[config.mk]
export PLATFORM = ihp-sg13g2
export DESIGN_NAME = if_prefetch_queue_flat
export DESIGN_NICKNAME = d
export VERILOG_FILES = /design/src/rtl/if_prefetch_queue_pkg.sv /design/src/rtl/if_prefetch_queue_if.sv /design/src/rtl/if_prefetch_queue_fifo.sv /design/src/rtl/if_prefetch_queue.sv /design/src/flat_wrapper.sv
export SDC_FILE = /design/constraint.sdc
export NUM_CORES = 1
export LEC_CHECK = 0
export BUFFER_PORTS_ARGS = -buffer_cell sg13g2_buf_4
export CORE_MARGIN = 20
export CORE_UTILIZATION = 50
export CTS_BUF_LIST = sg13g2_buf_2
export CTS_CLUSTER_SIZE = 5
export DETAILED_ROUTE_END_ITERATION = 10
export GPL_TIMING_DRIVEN = 0
export PLACE_DENSITY = 0.72
export SLEW_MARGIN = 25
export SYNTH_ARGS = -nofsm -noshare
export SYNTH_HDL_FRONTEND = slang
export SYNTH_SLANG_ARGS = --single-unit
[constraint.sdc]
create_clock -name clk -period 2 [get_ports clk]
set_input_delay 0.4 -clock clk [delete_from_list [all_inputs] [get_ports clk]]
set_output_delay 0.4 -clock clk [all_outputs]
set_load 0.05 [all_outputs]
[src/rtl/if_prefetch_queue_pkg.sv]
// Shared types and helpers for the instruction prefetch queue.
// Holds the queue entry layout, the PC step and the ROM word-address mapping.
package if_prefetch_queue_pkg;

    localparam logic [31:0] DEFAULT_NOP_IR = 32'hFFFF_FFFF;
    localparam logic [31:0] PC_STEP        = 32'd4;

    typedef struct packed {
        logic [31:0] npc;
        logic [31:0] ir;
    } entry_t;

    // Byte PC to ROM word index; the low two bits select a byte and are dropped.
    function automatic logic [29:0] pc_word(input logic [31:0] pc);
        return pc[31:2];
    endfunction

endpackage

[src/rtl/if_prefetch_queue_if.sv]
// Instruction-ROM read port plus the {IR, NPC} valid/ready output channel.
// The master side is the prefetch queue; the slave side is ROM plus consumer.
interface if_prefetch_queue_if #(
    parameter int ADDR_W = 8
);
    logic              imem_rd;
    logic [ADDR_W-1:0] imem_addr;
    logic [31:0]       imem_data;
    logic              out_valid;
    logic              out_ready;
    logic [31:0]       out_ir;
    logic [31:0]       out_npc;

    modport master (
        output imem_rd, imem_addr, out_valid, out_ir, out_npc,
        input  imem_data, out_ready
    );

    modport slave (
        input  imem_rd, imem_addr, out_valid, out_ir, out_npc,
        output imem_data, out_ready
    );
endinterface

[src/rtl/if_prefetch_queue_fifo.sv]
// DEPTH-entry circular buffer of {npc, ir} with head/tail/count and a flush.
// Callers guarantee no push when full and no pop when empty.
module prefetch_fifo
    import if_prefetch_queue_pkg::*;
#(
    parameter int DEPTH = 4
) (
    input  logic                   clk,
    input  logic                   rst,
    input  logic                   clear,
    input  logic                   push,
    input  entry_t                 push_data,
    input  logic                   pop,
    output entry_t                 head_data,
    output logic [$clog2(DEPTH):0] count
);
    localparam int PTR_W = $clog2(DEPTH);
    localparam int CNT_W = PTR_W + 1;

    entry_t             mem [DEPTH];
    logic [PTR_W-1:0]   head;
    logic [PTR_W-1:0]   tail;

    // NOTE: storage has no reset; count alone decides which entries are meaningful.
    always_ff @(posedge clk) begin
        if (push) begin
            mem[tail] <= push_data;
        end
    end

    // NOTE: sequential state uses non-blocking assignments so every flop sees pre-edge values.
    always_ff @(posedge clk or posedge rst) begin
        if (rst) begin
            head  <= '0;
            tail  <= '0;
            count <= '0;
        end else if (clear) begin
            head  <= '0;
            tail  <= '0;
            count <= '0;
        end else begin
            if (push) tail <= tail + 1'b1;
            if (pop)  head <= head + 1'b1;
            case ({push, pop})
                2'b10:   count <= count + CNT_W'(1);
                2'b01:   count <= count - CNT_W'(1);
                default: count <= count;
            endcase
        end
    end

    assign head_data = mem[head];

endmodule

[src/rtl/if_prefetch_queue.sv]
// Instruction prefetch ahead of IF/ID: issues sequential ROM reads under a credit
// limit, queues {IR, NPC} pairs, and flushes everything on an EX branch redirect.
module if_prefetch_queue
    import if_prefetch_queue_pkg::*;
#(
    parameter int          DEPTH  = 4,
    parameter int          ADDR_W = 8,
    parameter logic [31:0] NOP_IR = DEFAULT_NOP_IR
) (
    input  logic                   clk,
    input  logic                   rst,
    input  logic                   redirect,
    input  logic [31:0]            redirect_pc,
    output logic [31:0]            fetch_pc,
    output logic [$clog2(DEPTH):0] occupancy,
    if_prefetch_queue_if.master    bus
);
    localparam int CNT_W = $clog2(DEPTH) + 1;

    logic           inflight;
    logic [31:0]    tag;
    logic           issue;
    logic           push;
    logic           pop;
    logic [CNT_W:0] credits_used;
    entry_t         head;
    entry_t         resp;

    // A read is only issued when its response is guaranteed a free slot.
    assign credits_used = {1'b0, occupancy} + {{CNT_W{1'b0}}, inflight};
    assign issue        = !rst && !redirect && (credits_used < (CNT_W+1)'(DEPTH));

    // Redirect outranks both the pending response and a consumer pop.
    assign push = inflight && !redirect;
    assign pop  = bus.out_valid && bus.out_ready && !redirect;

    assign resp.ir  = bus.imem_data;
    assign resp.npc = tag + PC_STEP;

    always_ff @(posedge clk or posedge rst) begin
        if (rst) begin
            fetch_pc <= '0;
            inflight <= 1'b0;
            tag      <= '0;
        end else begin
            inflight <= issue;
            if (redirect) begin
                fetch_pc <= redirect_pc;
            end else if (issue) begin
                fetch_pc <= fetch_pc + PC_STEP;
                tag      <= fetch_pc;
            end
        end
    end

    prefetch_fifo #(.DEPTH(DEPTH)) u_fifo (
        .clk       (clk),
        .rst       (rst),
        .clear     (redirect),
        .push      (push),
        .push_data (resp),
        .pop       (pop),
        .head_data (head),
        .count     (occupancy)
    );

    assign bus.imem_rd   = issue;
    assign bus.imem_addr = ADDR_W'(pc_word(fetch_pc));
    assign bus.out_valid = (occupancy != '0);
    assign bus.out_ir    = bus.out_valid ? head.ir  : NOP_IR;
    assign bus.out_npc   = bus.out_valid ? head.npc : '0;

endmodule

[src/flat_wrapper.sv]
// flat-port wrapper written by rule: the top's interface ports become plain ports
module if_prefetch_queue_flat import if_prefetch_queue_pkg::*;
#(
    parameter int          DEPTH  = 4,
    parameter int          ADDR_W = 8,
    parameter logic [31:0] NOP_IR = DEFAULT_NOP_IR
)
  (clk, rst, redirect, redirect_pc, fetch_pc, occupancy, bus_imem_rd, bus_imem_addr, bus_out_valid, bus_out_ir, bus_out_npc, bus_imem_data, bus_out_ready);
  if_prefetch_queue_if #(.ADDR_W(ADDR_W)) bus_i ();
  input  logic clk;
  input  logic rst;
  input  logic redirect;
  input  logic [31:0] redirect_pc;
  output logic [31:0] fetch_pc;
  output logic [$clog2(DEPTH):0] occupancy;
  output wire logic [$bits(bus_i.imem_rd)-1:0] bus_imem_rd;
  output wire logic [$bits(bus_i.imem_addr)-1:0] bus_imem_addr;
  output wire logic [$bits(bus_i.out_valid)-1:0] bus_out_valid;
  output wire logic [$bits(bus_i.out_ir)-1:0] bus_out_ir;
  output wire logic [$bits(bus_i.out_npc)-1:0] bus_out_npc;
  input wire logic [$bits(bus_i.imem_data)-1:0] bus_imem_data;
  input wire logic [$bits(bus_i.out_ready)-1:0] bus_out_ready;
  assign bus_imem_rd = bus_i.imem_rd;
  assign bus_imem_addr = bus_i.imem_addr;
  assign bus_out_valid = bus_i.out_valid;
  assign bus_out_ir = bus_i.out_ir;
  assign bus_out_npc = bus_i.out_npc;
  assign bus_i.imem_data = bus_imem_data;
  assign bus_i.out_ready = bus_out_ready;
  if_prefetch_queue #(.DEPTH(DEPTH), .ADDR_W(ADDR_W), .NOP_IR(NOP_IR)) u_core (.clk(clk), .rst(rst), .redirect(redirect), .redirect_pc(redirect_pc), .fetch_pc(fetch_pc), .occupancy(occupancy), .bus(bus_i));
endmodule
* Word-level counts from Yosys, hierarchy flattened
Memories as Yosys holds them, arrays and structs flattened. Index checks and enable logic that the tools add are counted.
Operators by class: multiplexer cells 12, reduce and logical (&&, ||, !) cells 13, equal/unequal tests 2, add/subtract/negate cells 7, $lt $le $gt $ge 1, bitwise logic cells 1
Operators by type and width (number):
- 2-to-1 mux 32 bit | 4
- adder 32 x 3 -> 32 bit, second input constant | 2
- 2-to-1 mux 2 bit | 4
- one-hot mux 3 bit (2 select lines) | 1
- nonzero test 2 bit | 3
- nonzero test 3 bit | 2
- logical AND 1 bit | 5
- adder 2 x 1 -> 2 bit, second input constant | 2
- adder 3 x 1 -> 4 bit | 1
- < comparator 4 x 3 -> 1 bit, second input constant | 1
- adder 3 x 1 -> 3 bit, second input constant | 1
- 2-to-1 mux 3 bit | 1
- subtractor 3 x 1 -> 3 bit, second input constant | 1
- equality test 2 x 1 -> 1 bit, second input constant | 1
- equality test 2 bit, second input constant | 1
- zero test 1 bit | 2
- 2-to-1 mux 1 bit | 2
- AND reduction 2 bit | 1
- NOT 1 bit | 1
Word-level totals: flip-flop bits (word level) 72, memories kept 1, input port bits 68, memory bits (writable) 256, word-level logic and storage cells 43, output and inout port bits 109
Memory list:
- u_core.u_fifo.mem | depth 4, bits a word 64, rd ports 1, clocked after Yosys merged registers in 0, write ports 1, RTL line if_prefetch_queue_fifo.sv:20 | entry_t mem [DEPTH];

* Logic depth before layout (Yosys ltp)
Gate-level depths: netlist of run 1.
depth after elaboration 6, mapped depth 9, mapped depth without buffers 5

* By module
From an unflattened synthesis of run 1, not the netlist that was laid out.
Unflattened totals: cells, all modules 1146, area total of the unflattened synthesis 29202.4 um2
Modules (own cells, without submodules):
- prefetch_fifo | instances 1, sequential area each 12884.1 um2, area each 21772.8 um2, cells each 660
- if_prefetch_queue | instances 1, sequential area each 3184.3 um2, area each 7429.7 um2, cells each 486

* Worst setup path after synthesis of run 1
Ideal clock, no wire load.
kind register to output, start point register u_core.u_fifo.count[2], end point output port bus_out_npc[22], cell stages (with the launch flop) 7, data required time 1.600 ns, buffers on the path 3, data arrival time 1.291 ns, path slack 0.309 ns, cells stage by stage dfrbpq_1 -> buf_1 -> nor3_1 -> buf_1 -> inv_1 -> buf_1 -> and2_1
Between the ends: word-level cells in the longest chain between the ends 2
Ends and longest elaborated chain:
- from (decl) | RTL line if_prefetch_queue_fifo.sv:15 | output logic [$clog2(DEPTH):0] count
- from (signal assigned) | RTL line if_prefetch_queue_fifo.sv:45 | 2'b10: count <= count + CNT_W'(1);
- from (signal assigned) | RTL line if_prefetch_queue_fifo.sv:46 | 2'b01: count <= count - CNT_W'(1);
- from (signal assigned) | RTL line if_prefetch_queue_fifo.sv:47 | default: count <= count;
- nonzero test 3 bit | RTL line if_prefetch_queue.sv:69 | assign bus.out_valid = (occupancy != '0);
- named net bus_out_valid | RTL line flat_wrapper.sv:18 | output wire logic [$bits(bus_i.out_valid)-1:0] bus_out_valid;
- 2-to-1 mux 32 bit | RTL line if_prefetch_queue.sv:71 | assign bus.out_npc = bus.out_valid ? head.npc : '0;
- to (decl) | RTL line flat_wrapper.sv:20 | output wire logic [$bits(bus_i.out_npc)-1:0] bus_out_npc;
The timed path passes the listed nets, and every way through them passes these cells.

* Worst setup path after layout of run 1
start point register u_core.u_fifo.head[0], end point output port bus_out_ir[25]
Between the ends: word-level cells in the longest chain between the ends 2
Ends and longest elaborated chain:
- from (decl) | RTL line if_prefetch_queue_fifo.sv:21 | logic [PTR_W-1:0] head;
- from (signal assigned) | RTL line if_prefetch_queue_fifo.sv:43 | if (pop) head <= head + 1'b1;
- memory read (4 x 64 bit)
- 2-to-1 mux 32 bit | RTL line if_prefetch_queue.sv:70 | assign bus.out_ir = bus.out_valid ? head.ir : NOP_IR;
- to (decl) | RTL line flat_wrapper.sv:19 | output wire logic [$bits(bus_i.out_ir)-1:0] bus_out_ir;
Every way passes these cells.

==> results of run 1 <==
kinds of logic (layout without fill, tap and decap cells):
kind of cell    Yosys count  after routing  share of synthesized area
simple gates            354            354                      0.111
flops                   328            328                      0.572
mux                     235            235                      0.197
compound gates          155            155                     0.0505
buf+inv                 131            532                     0.0401
xor+xnor                 57             57                     0.0294
other cells               1            256                   0.000258
flip-flops by register name, summed over array words and instances, names as in the netlist:
signal               count
u_core.inflight          1
u_core.u_fifo.count      3
u_core.tag              32
u_core.u_fifo.mem      256
u_core.u_fifo.head       2
u_core.u_fifo.tail       2
u_core.fetch_pc         32
metrics by stage:
stage / setup TNS [ns] / worst slack (ns) / std cells / hold WS (ns) / utilization
6_report: 0 / 0.121 / 1917 / 0.0751 / 0.631
5_1_grt: -0.000378 / -0.000378 / 1917 / 0.000727 / 0.631
4_1_cts: 0 / 0.00196 / 1902 / 0.0454 / 0.623
3_5_place_dp: -24.02 / -0.336 / 1778 / 0.277 / 0.597
3_3_place_gp: -28.88 / -0.422 / 1691 / 0.271 / 0.586
2_1_floorplan: 0 / 0.138 / 1516 / 0.262 / -
where the power goes:
group,total [mW],switching (mW),internal [mW]
Combinational,3.21,1.61,1.60
Clock,2.63,1.62,1.00
Sequential,10.8,0.478,10.3
Total,16.7,3.71,12.9
how the worst max path moves through the flow:
| stage | start | endpoint | slack, ns | depth (start not counted) |
|---|---|---|---|---|
| floorplan | rst | u_core.fetch_pc[0]$_DFFE_PP0P_ | 0.14 | 1 |
| global placement | rst | u_core.tag[17]$_DFFE_PP0P_ | -0.42 | 2 |
| detailed placement | redirect | u_core.u_fifo.mem[1][23]$_DFFE_PP_ | -0.34 | 10 |
| CTS | u_core.u_fifo.count[1]$_DFFE_PP0P_ | bus_out_npc[8] | 0.002 | 7 |
| global route | u_core.u_fifo.head[0]$_DFFE_PP0P_ | bus_out_ir[3] | -0.0004 | 6 |
| finish | u_core.u_fifo.head[0]$_DFFE_PP0P_ | bus_out_ir[25] | 0.12 | 7 |
cells in the mapped netlist:
cell,count
nor2_2,1
o21ai_1,91
nand3_1,24
dfrbpq_1,328
a221oi_1,1
nor4_1,8
nor2_1,77
mux2_1,171
buf_4,8
a22oi_1,2
xor2_1,19
nand2_1,112
tiehi,1
buf_1,74
inv_2,1
dlygate4sd1_1,1
mux4_1,64
nor3_2,4
nor4_2,6
nor3_1,10
nand3b_1,1
nor2b_1,4
and4_1,9
xnor2_1,38
or4_1,3
buf_8,2
buf_16,2
or2_1,32
buf_2,22
and2_1,38
a21o_1,1
nand2b_1,3
inv_1,21
a21oi_1,60
nand4_1,15
and3_1,7
worst register-to-register path, stage by stage, from the launching register on:
cell and delay [ns]:
dfrbpq_1 0.24, nand4_1 0.29, or4_1 0.24, buf_4 0.10, buf_16 0.08, buf_1 0.18
nor3_1 0.17, xnor2_1 0.27, o21ai_1 0.13
cell type report:
class	count	area (um^2)	area share
tie	256	1860	0.0531
multi-input combinational	801	10900	0.312
timing repair buffer	278	3800	0.108
clock buffer	97	880	0.0251
buffer	103	1170	0.0333
inverter	22	127	0.00363
sequential	328	16100	0.459
clock inverter	32	187	0.00534
per-layer routing:
| layer | share of wire | GRT usage | wire length, um |
|---|---|---|---|
| Metal2 | 0.54 | 0.241 | 31000 |
| Metal3 | 0.44 | 0.156 | 25600 |
| Metal4 | 0.019 | 0.00151 | 1070 |
| Metal5 | 0.0011 | 0 | 66 |
cell usage in the layout, fill, tap and decap left out, types with 36 or more instances in the layout:
cell type / netlist / final
dfrbpq_1: 328 / 323
tiehi: 1 / 256
buf_4: 8 / 180
mux2_1: 171 / 171
buf_1: 74 / 133
buf_2: 22 / 123
nand2_1: 112 / 112
o21ai_1: 91 / 91
nor2_1: 77 / 77
mux4_1: 64 / 64
a21oi_1: 60 / 60
inv_1: 21 / 47
xnor2_1: 38 / 38
and2_1: 38 / 36
what timing repair did:
action                                  CTS  global route
setup buffers                             0            12
hold buffers                              0             4
hold endpoints to repair                  0             4
pin swaps                                 1             3
endpoints found under the setup margin   66            58
resized for setup                        77            38
==> run_results.csv, run 1 <==
group,metric,value,unit
critical_path,crit_chain,"buf_8 > buf_16 > buf_8 > buf_8 > mux4_1 > or2_1 > buf_8",
logic_synthesis,yosysTopAreaCell,"dfrbpq_1",
routing,drt_pass1_iterations,5,
sta,hold_violations,0,
clock_network,cts_tree,"built",
clock_network,clock_latency,0.50,ns
critical_path,slowest_delay,0.25,ns
logic_synthesis,synth_cells,1261,
routing,wl_per_cell,30.1,um
sta,setup_viol,0,
logic_synthesis,synth_top_area_share,0.572,
worst_hold_path,min_from,"redirect_pc[18]",
sta,period_minus_slack,1.88,ns
logic_synthesis,avgSynthCellArea,22.3,um^2
power_and_ir_drop,p_leak,1510,nW
grt,grt_start_max_net_pins,17,
critical_path,ff2ff_setup_slack,0.17,ns
die,die_x,277,um
power_and_ir_drop,powerDensity,476,nW/um^2
sta,drv_fanout,1,
layout,finalNetCount,1953,
grt,grt_pass1_vias,11807,
logic_synthesis,synth-seq-cells,328,
worst_hold_path,min_path_type,"input pin to register",
critical_path,worstReg2RegEnd,"u_core.u_fifo.mem[2][53]$_DFFE_PP_",
routing,vias_per_cell,5.80,
critical_path,worstPathArrival,1.48,ns
die,dieArea,76800,um^2
sta,worstMarginPinSlew,0.338,ns
sta,max_freq,0.532,GHz
grt,antenna_found_initial,1,
layout,diodes,0,
sta,relSlewSlack,0.865,
logic_synthesis,netlist_area,28100,um^2
place,numPortBuffers,175,
grt,grt_pass1_wl,87100,um
logic_synthesis,synth_area_leaders,"dfrbpq_1 (57%), mux2_1 (11%), mux4_1 (8.7%)",
die,core-area,55500,um^2
routing,drt_iter0_drc,512,
clock_network,clockRootBuffer,"buf_2",
layout,syn2layout_area_growth,24.6,%
layout,fillers,2683,
critical_path,cp-start-kind,"register",
sta,rsz0062_at_grt,"true",
clock_network,path_clk_slew,0.06,ns
critical_path,path_class,"register to output pin",
sta,finalClockSkew,0.0498,ns
status,violations,"fanout limit",
place,place_congestion,0.564,
routing,num_vias,11126,
die,initial_utilization,0.507,
layout,final_area,35000,um^2
job,drv_cap,0,
grt,track_usage,0.0975,
critical_path,cp-end-kind,"output pin",
routing,ant_nets,0,
critical_path,reg2regPathDepth,8,
critical_path,cp_top_family,"buffers and inverters",
routing,drc,0,
critical_path,critPathMaxFanout,8,
worst_hold_path,hold_path_end,"u_core.fetch_pc[18]$_DFFE_PP0P_",
sta,drv_slew,0,
critical_path,cp_slowest_cell,"dfrbpq_2",
die,num_rows,62,
status,outcome,"finished with violations",
logic_synthesis,yosysWarnings,1,
die,tap_cells,0,
clock_network,h-tree-depth,4,
place,dpl_cell_area,33100,um^2
routing,totalWireLength,57800,um
die,die_y,277,um
grt,grt_overflow,0,
clock_network,clock-sinks,328,
critical_path,critPathBufInv,5,
sta,fin_crit_sh,0.940,
worst_hold_path,hold_path_depth,3,
die,io_pins,177,
logic_synthesis,ys_types,36,
logic_synthesis,ys_seq_area_frac,0.572,
power_and_ir_drop,total_power,16.7,mW
place,dpl.hpwl,44500,um
clock_network,clock_path_buffers,3,
critical_path,worst_ep_required_time,1.60,ns
clock_network,numCtsBuffers,95,
critical_path,path_common_cell,"buf_8",
critical_path,crit-reg2reg-launch,"u_core.tag[10]$_DFFE_PP0P_",
layout,drive_gt1_frac,0.191,
power_and_ir_drop,ir_drop,0.00649,V
(Power assumes the default switching activity.)
==> run 2: changes to the inputs <==
CORE_UTILIZATION = 55   (was 50)
PLACE_DENSITY = 0.78   (was 0.72)
==> run 2 against run 1 <==
Against the previous run: the flow still finishes with violations (fanout limit); clock skew fell by 0.0068 ns; critical path depth stayed put; power shrank 0.16%; first-iteration DRC count grew 19%; die area is 7.8% lower; sequential cell count unchanged; setup slack about the same; non-clock buffer count grew 17; routed wire length decreased by 0.59%; sequential share of layout area is 0.40 points lower; clock-buffer cell count did not move; via count rose by 1.3%; largest power group unchanged.
==> run_results.csv, run 2 (same netlist as run 1, synthesis figures left out) <==
group,metric,value,unit
power_and_ir_drop,p_leak,1190,nW
clock_network,clock_path_buffers,3,
sta,worstMarginPinSlew,0.357,ns
sta,period_minus_slack,1.88,ns
layout,diodes,0,
status,outcome,"finished with violations",
sta,fin_crit_sh,0.940,
critical_path,cp_num_cells,7,
power_and_ir_drop,total_power,16.6,mW
grt,grt_pass1_wl,86300,um
die,dieArea,70800,um^2
clock_network,cts_tree,"built",
worst_hold_path,hold_path_depth,3,
layout,seq_area,16100,um^2
critical_path,path_class,"register to output pin",
critical_path,reg2regPathDepth,8,
sta,fin_hold_ws,0.0726,ns
critical_path,worst_ep_required_time,1.60,ns
sta,drv_slew,0,
critical_path,cp_slowest_cell,"dfrbpq_2",
layout,drive_gt1_frac,0.190,
die,core-area,50300,um^2
routing,totalWireLength,57400,um
place,dpl.cell_count,1777,
die,io_pins,177,
routing,vias_per_cell,5.81,
sta,setup-tns-final,0,ns
place,place_congestion,0.576,
sta,max_freq,0.532,GHz
critical_path,crit_chain,"buf_8 > buf_16 > buf_16 > buf_16 > mux4_1 > or2_1 > buf_4",
routing,drc,0,
layout,multi_input_area,10900,um^2
critical_path,critPathBufInv,5,
layout,top_register,"u_core.u_fifo.mem",
grt,grt_start_max_net_pins,17,
grt,grt_overflow,0,
critical_path,cp-start-kind,"register",
sta,setup_viol,0,
place,numPortBuffers,175,
routing,ant_nets,0,
layout,fillers,2162,
clock_network,clock-sinks,328,
layout,finalNetCount,1967,
die,die_x,266,um
critical_path,path_common_cell,"buf_16",
layout,final_cell_mix,"dfrbpq_1 (323), tiehi (256), buf_4 (188)",
layout,largest_register_ffs,256,
clock_network,numCtsBuffers,92,
grt,track_usage,0.105,
routing,drt_pass1_iterations,5,
grt,antenna_found_initial,1,
place,dpl.hpwl,44300,um
routing,wl_per_cell,29.6,um
clock_network,clockRootBuffer,"buf_2",
critical_path,cp_top_family,"buffers and inverters",
critical_path,cp-end-kind,"output pin",
sta,relSlewSlack,0.858,
sta,hold_violations,0,
worst_hold_path,min_path_type,"input pin to register",
routing,num_vias,11267,
clock_network,clock_latency,0.51,ns
die,initial_utilization,0.559,
sta,rsz0062_at_grt,"true",
die,tap_cells,0,
critical_path,slowest_delay,0.22,ns
clock_network,h-tree-depth,4,
die,num_rows,59,
grt,grt_pass1_vias,11793,
job,drv_cap,0,
die,die_y,266,um
layout,stdcell_count,1938,
critical_path,critPathMaxFanout,8,
routing,drt_iter0_drc,611,
layout,reg_top3,"u_core.u_fifo.mem (256), u_core.fetch_pc (32), u_core.tag (32)",
layout,syn2layout_area_growth,25.7,%
layout,layout_commonest_cell,"dfrbpq_1",
power_and_ir_drop,ir_drop,0.00444,V
status,violations,"fanout limit",
clock_network,path_clk_slew,0.06,ns
critical_path,worstPathArrival,1.48,ns
power_and_ir_drop,powerDensity,471,nW/um^2
sta,finalClockSkew,0.0429,ns
sta,drv_fanout,1,
run 2: cell count changes in the layout (fill, tap and decap cells not counted):
cell           delta
buf_2             -2
buf_8             -4
inv_4             -1
buf_16            +1
inv_1             +8
buf_4             +8
inv_2             -3
dlygate4sd3_1    +16
and2_2            +2
and2_1            -2
buf_1             -2
run 2: through the flow:
stage / setup slack [ns] / cell area (um^2) / utilization
global placement: -0.385 / 32500 / 0.646
global route: -0.0199 / 35300 / 0.702
floorplan: 0.138 / 30000 / -
finish: 0.121 / 35300 / 0.702
CTS: 0.00634 / 34500 / 0.686
detailed placement: -0.286 / 33100 / 0.658
run 2: routing by layer:
metal   routed length [um]  vias to the layer above  global-route usage
Metal1                   -                     5799                   -
Metal2               30400                     5192               0.264
Metal3               24800                      268               0.164
Metal4                2160                        8             0.00356
Metal5                  61                        -                   0
run 2: power by group:
part / internal [mW] / switching (mW) / total [mW]
registers: 10.3 / 0.487 / 10.8
logic: 1.60 / 1.60 / 3.20
clock network: 1.00 / 1.60 / 2.60
run 2: final timing paths:
path / from / to / slack, ns
min: redirect_pc[14] / u_core.fetch_pc[14]$_DFFE_PP0P_ / 0.07
max reg2reg: u_core.tag[11]$_DFFE_PP0P_ / u_core.u_fifo.mem[1][55]$_DFFE_PP_ / 0.17
min in group asynchronous: rst / u_core.tag[23]$_DFFE_PP0P_ / 0.38
max: u_core.u_fifo.head[1]$_DFFE_PP0P_ / bus_out_ir[22] / 0.12
min reg2reg: u_core.u_fifo.mem[2][56]$_DFFE_PP_ / u_core.u_fifo.mem[2][56]$_DFFE_PP_ / 0.29
max in group asynchronous: rst / u_core.fetch_pc[2]$_DFFE_PP0P_ / 0.95
run 2: tightest hold or removal path, stage by stage:
cell,delay [ns]
buf_4,0.06
nand2_1,0.04
o21ai_1,0.04
run 2: layout make-up:
type,count,area share
Clock buffer,97,0.0249
Multi-Input combinational cell,801,0.309
Buffer,103,0.0331
Tie cell,256,0.0526
Sequential cell,328,0.455
Inverter,22,0.00360
Timing Repair Buffer,295,0.116
Clock inverter,36,0.00560
run 2: what timing repair did:
action	CTS	global route
setup buffers	1	13
setup endpoints to repair	66	65
hold buffers	0	20
pin swaps	0	6
gates cloned	0	0
endpoints found under the hold margin	0	20
gates resized for setup	74	39
==> run 3: changes to the inputs <==
CORE_ASPECT_RATIO = 0.5   (was unset)
==> run 3 against run 2 <==
Against the previous run: the run still ends with fanout limit unresolved; clock-buffer cell count did not move; sequential cell count unchanged; non-clock buffer count is 48 higher; final area grew 2.3%; power grew 0.76%; critical path type unchanged.
==> run_results.csv, run 3 (same netlist as run 1, synthesis figures left out) <==
group,metric,value,unit
power_and_ir_drop,power.net_switching,3.74,mW
clock_network,clockRootBuffer,"buf_2",
clock_network,cts_tree,"built",
die,core-area,49500,um^2
critical_path,cp-start-kind,"register",
die,die_y,200,um
clock_network,path_clk_slew,0.06,ns
sta,drv_slew,0,
clock_network,h-tree-depth,4,
die,dieArea,71900,um^2
place,dpl.hpwl,46100,um
layout,final_cell_mix,"dfrbpq_1 (322), tiehi (256), buf_4 (179)",
power_and_ir_drop,seqPwrFrac,0.647,
sta,drv_fanout,1,
layout,reg_top3,"u_core.u_fifo.mem (256), u_core.fetch_pc (32), u_core.tag (32)",
sta,max_freq,0.527,GHz
critical_path,worst_ep_required_time,1.60,ns
clock_network,clock-sinks,328,
job,drv_cap,0,
place,place_congestion,0.520,
power_and_ir_drop,p_leak,1120,nW
critical_path,crit_chain,"buf_8 > buf_16 > buf_8 > buf_16 > mux4_1 > or2_1 > buf_4",
sta,fin_crit_sh,0.948,
critical_path,slowest_delay,0.22,ns
critical_path,critPathMaxFanout,8,
power_and_ir_drop,pwr-share-clk,0.154,
layout,diodes,0,
sta,worstMarginPinSlew,0.328,ns
routing,totalWireLength,60300,um
clock_network,clock_path_buffers,3,
power_and_ir_drop,power_frac_comb,0.199,
power_and_ir_drop,ir_drop,0.0105,V
sta,relSlewSlack,0.869,
critical_path,critPathBufInv,5,
sta,finalClockSkew,0.0239,ns
power_and_ir_drop,internal_power,13.0,mW
layout,top_register,"u_core.u_fifo.mem",
layout,layout_commonest_cell,"dfrbpq_1",
place,dpl.cell_count,1778,
routing,drc,0,
die,tap_cells,0,
worst_hold_path,min_path_type,"input pin to register",
routing,wl_per_cell,30.7,um
die,num_rows,41,
die,io_pins,177,
grt,antenna_found_initial,0,
sta,fin_hold_ws,0.0996,ns
die,initial_utilization,0.568,
power_and_ir_drop,powerDensity,464,nW/um^2
clock_network,clock_latency,0.52,ns
grt,track_usage,0.108,
die,die_x,360,um
layout,syn2layout_area_growth,28.6,%
status,violations,"fanout limit",
routing,ant_nets,0,
critical_path,cp_slowest_cell,"mux4_1",
critical_path,path_class,"register to output pin",
sta,hold_violations,0,
sta,period_minus_slack,1.90,ns
routing,drt_pass1_iterations,5,
layout,finalNetCount,2009,
critical_path,cp_top_family,"buffers and inverters",
sta,setup_slack,0.104,ns
clock_network,numCtsBuffers,86,
grt,grt_start_max_net_pins,17,
grt,grt_pass1_wl,90600,um
sta,setup_viol,0,
critical_path,cp-end-kind,"output pin",
grt,grt_overflow,0,
critical_path,worstPathArrival,1.50,ns
place,numPortBuffers,175,
routing,vias_per_cell,5.82,
layout,stdcell_count,1965,
layout,largest_register_ffs,256,
routing,num_vias,11434,
routing,drt_iter0_drc,560,
grt,grt_pass1_vias,12077,
status,outcome,"finished with violations",
sta,rsz0062_at_grt,"true",
power_and_ir_drop,p_sw_frac,0.223,
place,preCtsSetupSlack,-0.456,ns
layout,drive_gt1_frac,0.190,
run 3: cell count changes in the layout (fill, tap and decap cells not counted), sizes merged:
| cell | before | now |
|---|---|---|
| buf | 474 | 482 |
| dlygate4sd3 | 20 | 60 |
| inv | 58 | 37 |
run 3: timing repair:
action	in CTS	in global routing
setup buffers	9	14
endpoints found under the setup margin	65	68
endpoints found under the hold margin	2	142
gates resized for setup	90	60
hold buffers	2	58
pin swaps	1	8
run 3: layout make-up:
type	count	area (um^2)
tie	256	1860
multi-input combinational	801	10900
buffer	102	1170
fill	1996	13300
clock inverter	15	87.1
sequential	328	16100
timing repair buffer	344	5010
clock buffer	97	880
inverter	22	127
run 3: power groups by stage:
stage | combinational, mW | sequential (mW) | clock [mW]
after floorplan | 1.99 | 10.9 | 0
after global placement | 2.91 | 10.9 | 0
after detailed placement | 3.03 | 11.0 | 0
after CTS | 3.13 | 10.8 | 2.57
after global routing | 3.57 | 10.9 | 2.87
final | 3.34 | 10.8 | 2.58
run 3: worst paths after layout:
check / startpoint / to / slack (ns) / cells after the start
max: u_core.u_fifo.head[1]$_DFFE_PP0P_ / bus_out_ir[19] / 0.10 / 7
min reg2reg: u_core.u_fifo.mem[2][54]$_DFFE_PP_ / u_core.u_fifo.mem[2][54]$_DFFE_PP_ / 0.29 / 2
max reg2reg: u_core.inflight$_DFF_PP0_ / u_core.u_fifo.mem[1][58]$_DFFE_PP_ / 0.14 / 9
min in group asynchronous: rst / u_core.tag[23]$_DFFE_PP0P_ / 0.34 / 3
min: redirect_pc[28] / u_core.fetch_pc[28]$_DFFE_PP0P_ / 0.1 / 3
max in group asynchronous: rst / u_core.fetch_pc[11]$_DFFE_PP0P_ / 0.93 / 6
run 3: worst min-delay path, cell delays in order:
cell,delay (ns)
buf_4,0.06
nand2_1,0.04
nand4_1,0.08
run 3: metrics by stage:
stage	total power, mW	TNS, ns	util	cell area, um^2
6_report	16.8	0	0.730	36100
5_1_grt	17.3	-1.14	0.730	36100
4_1_cts	16.5	-0.00845	0.701	34700
3_5_place_dp	14.0	-4.32	0.670	33100
3_3_place_gp	13.8	-30.50	0.657	32500
2_1_floorplan	12.9	0	-	30000
run 3: metal layers:
| layer | GRT usage | vias up | routed length (um) |
|---|---|---|---|
| Metal1 | - | 5879 | - |
| Metal5 | 0 | - | 141 |
| Metal4 | 0.00210 | 8 | 1520 |
| Metal3 | 0.168 | 241 | 25200 |
| Metal2 | 0.274 | 5306 | 33500 |
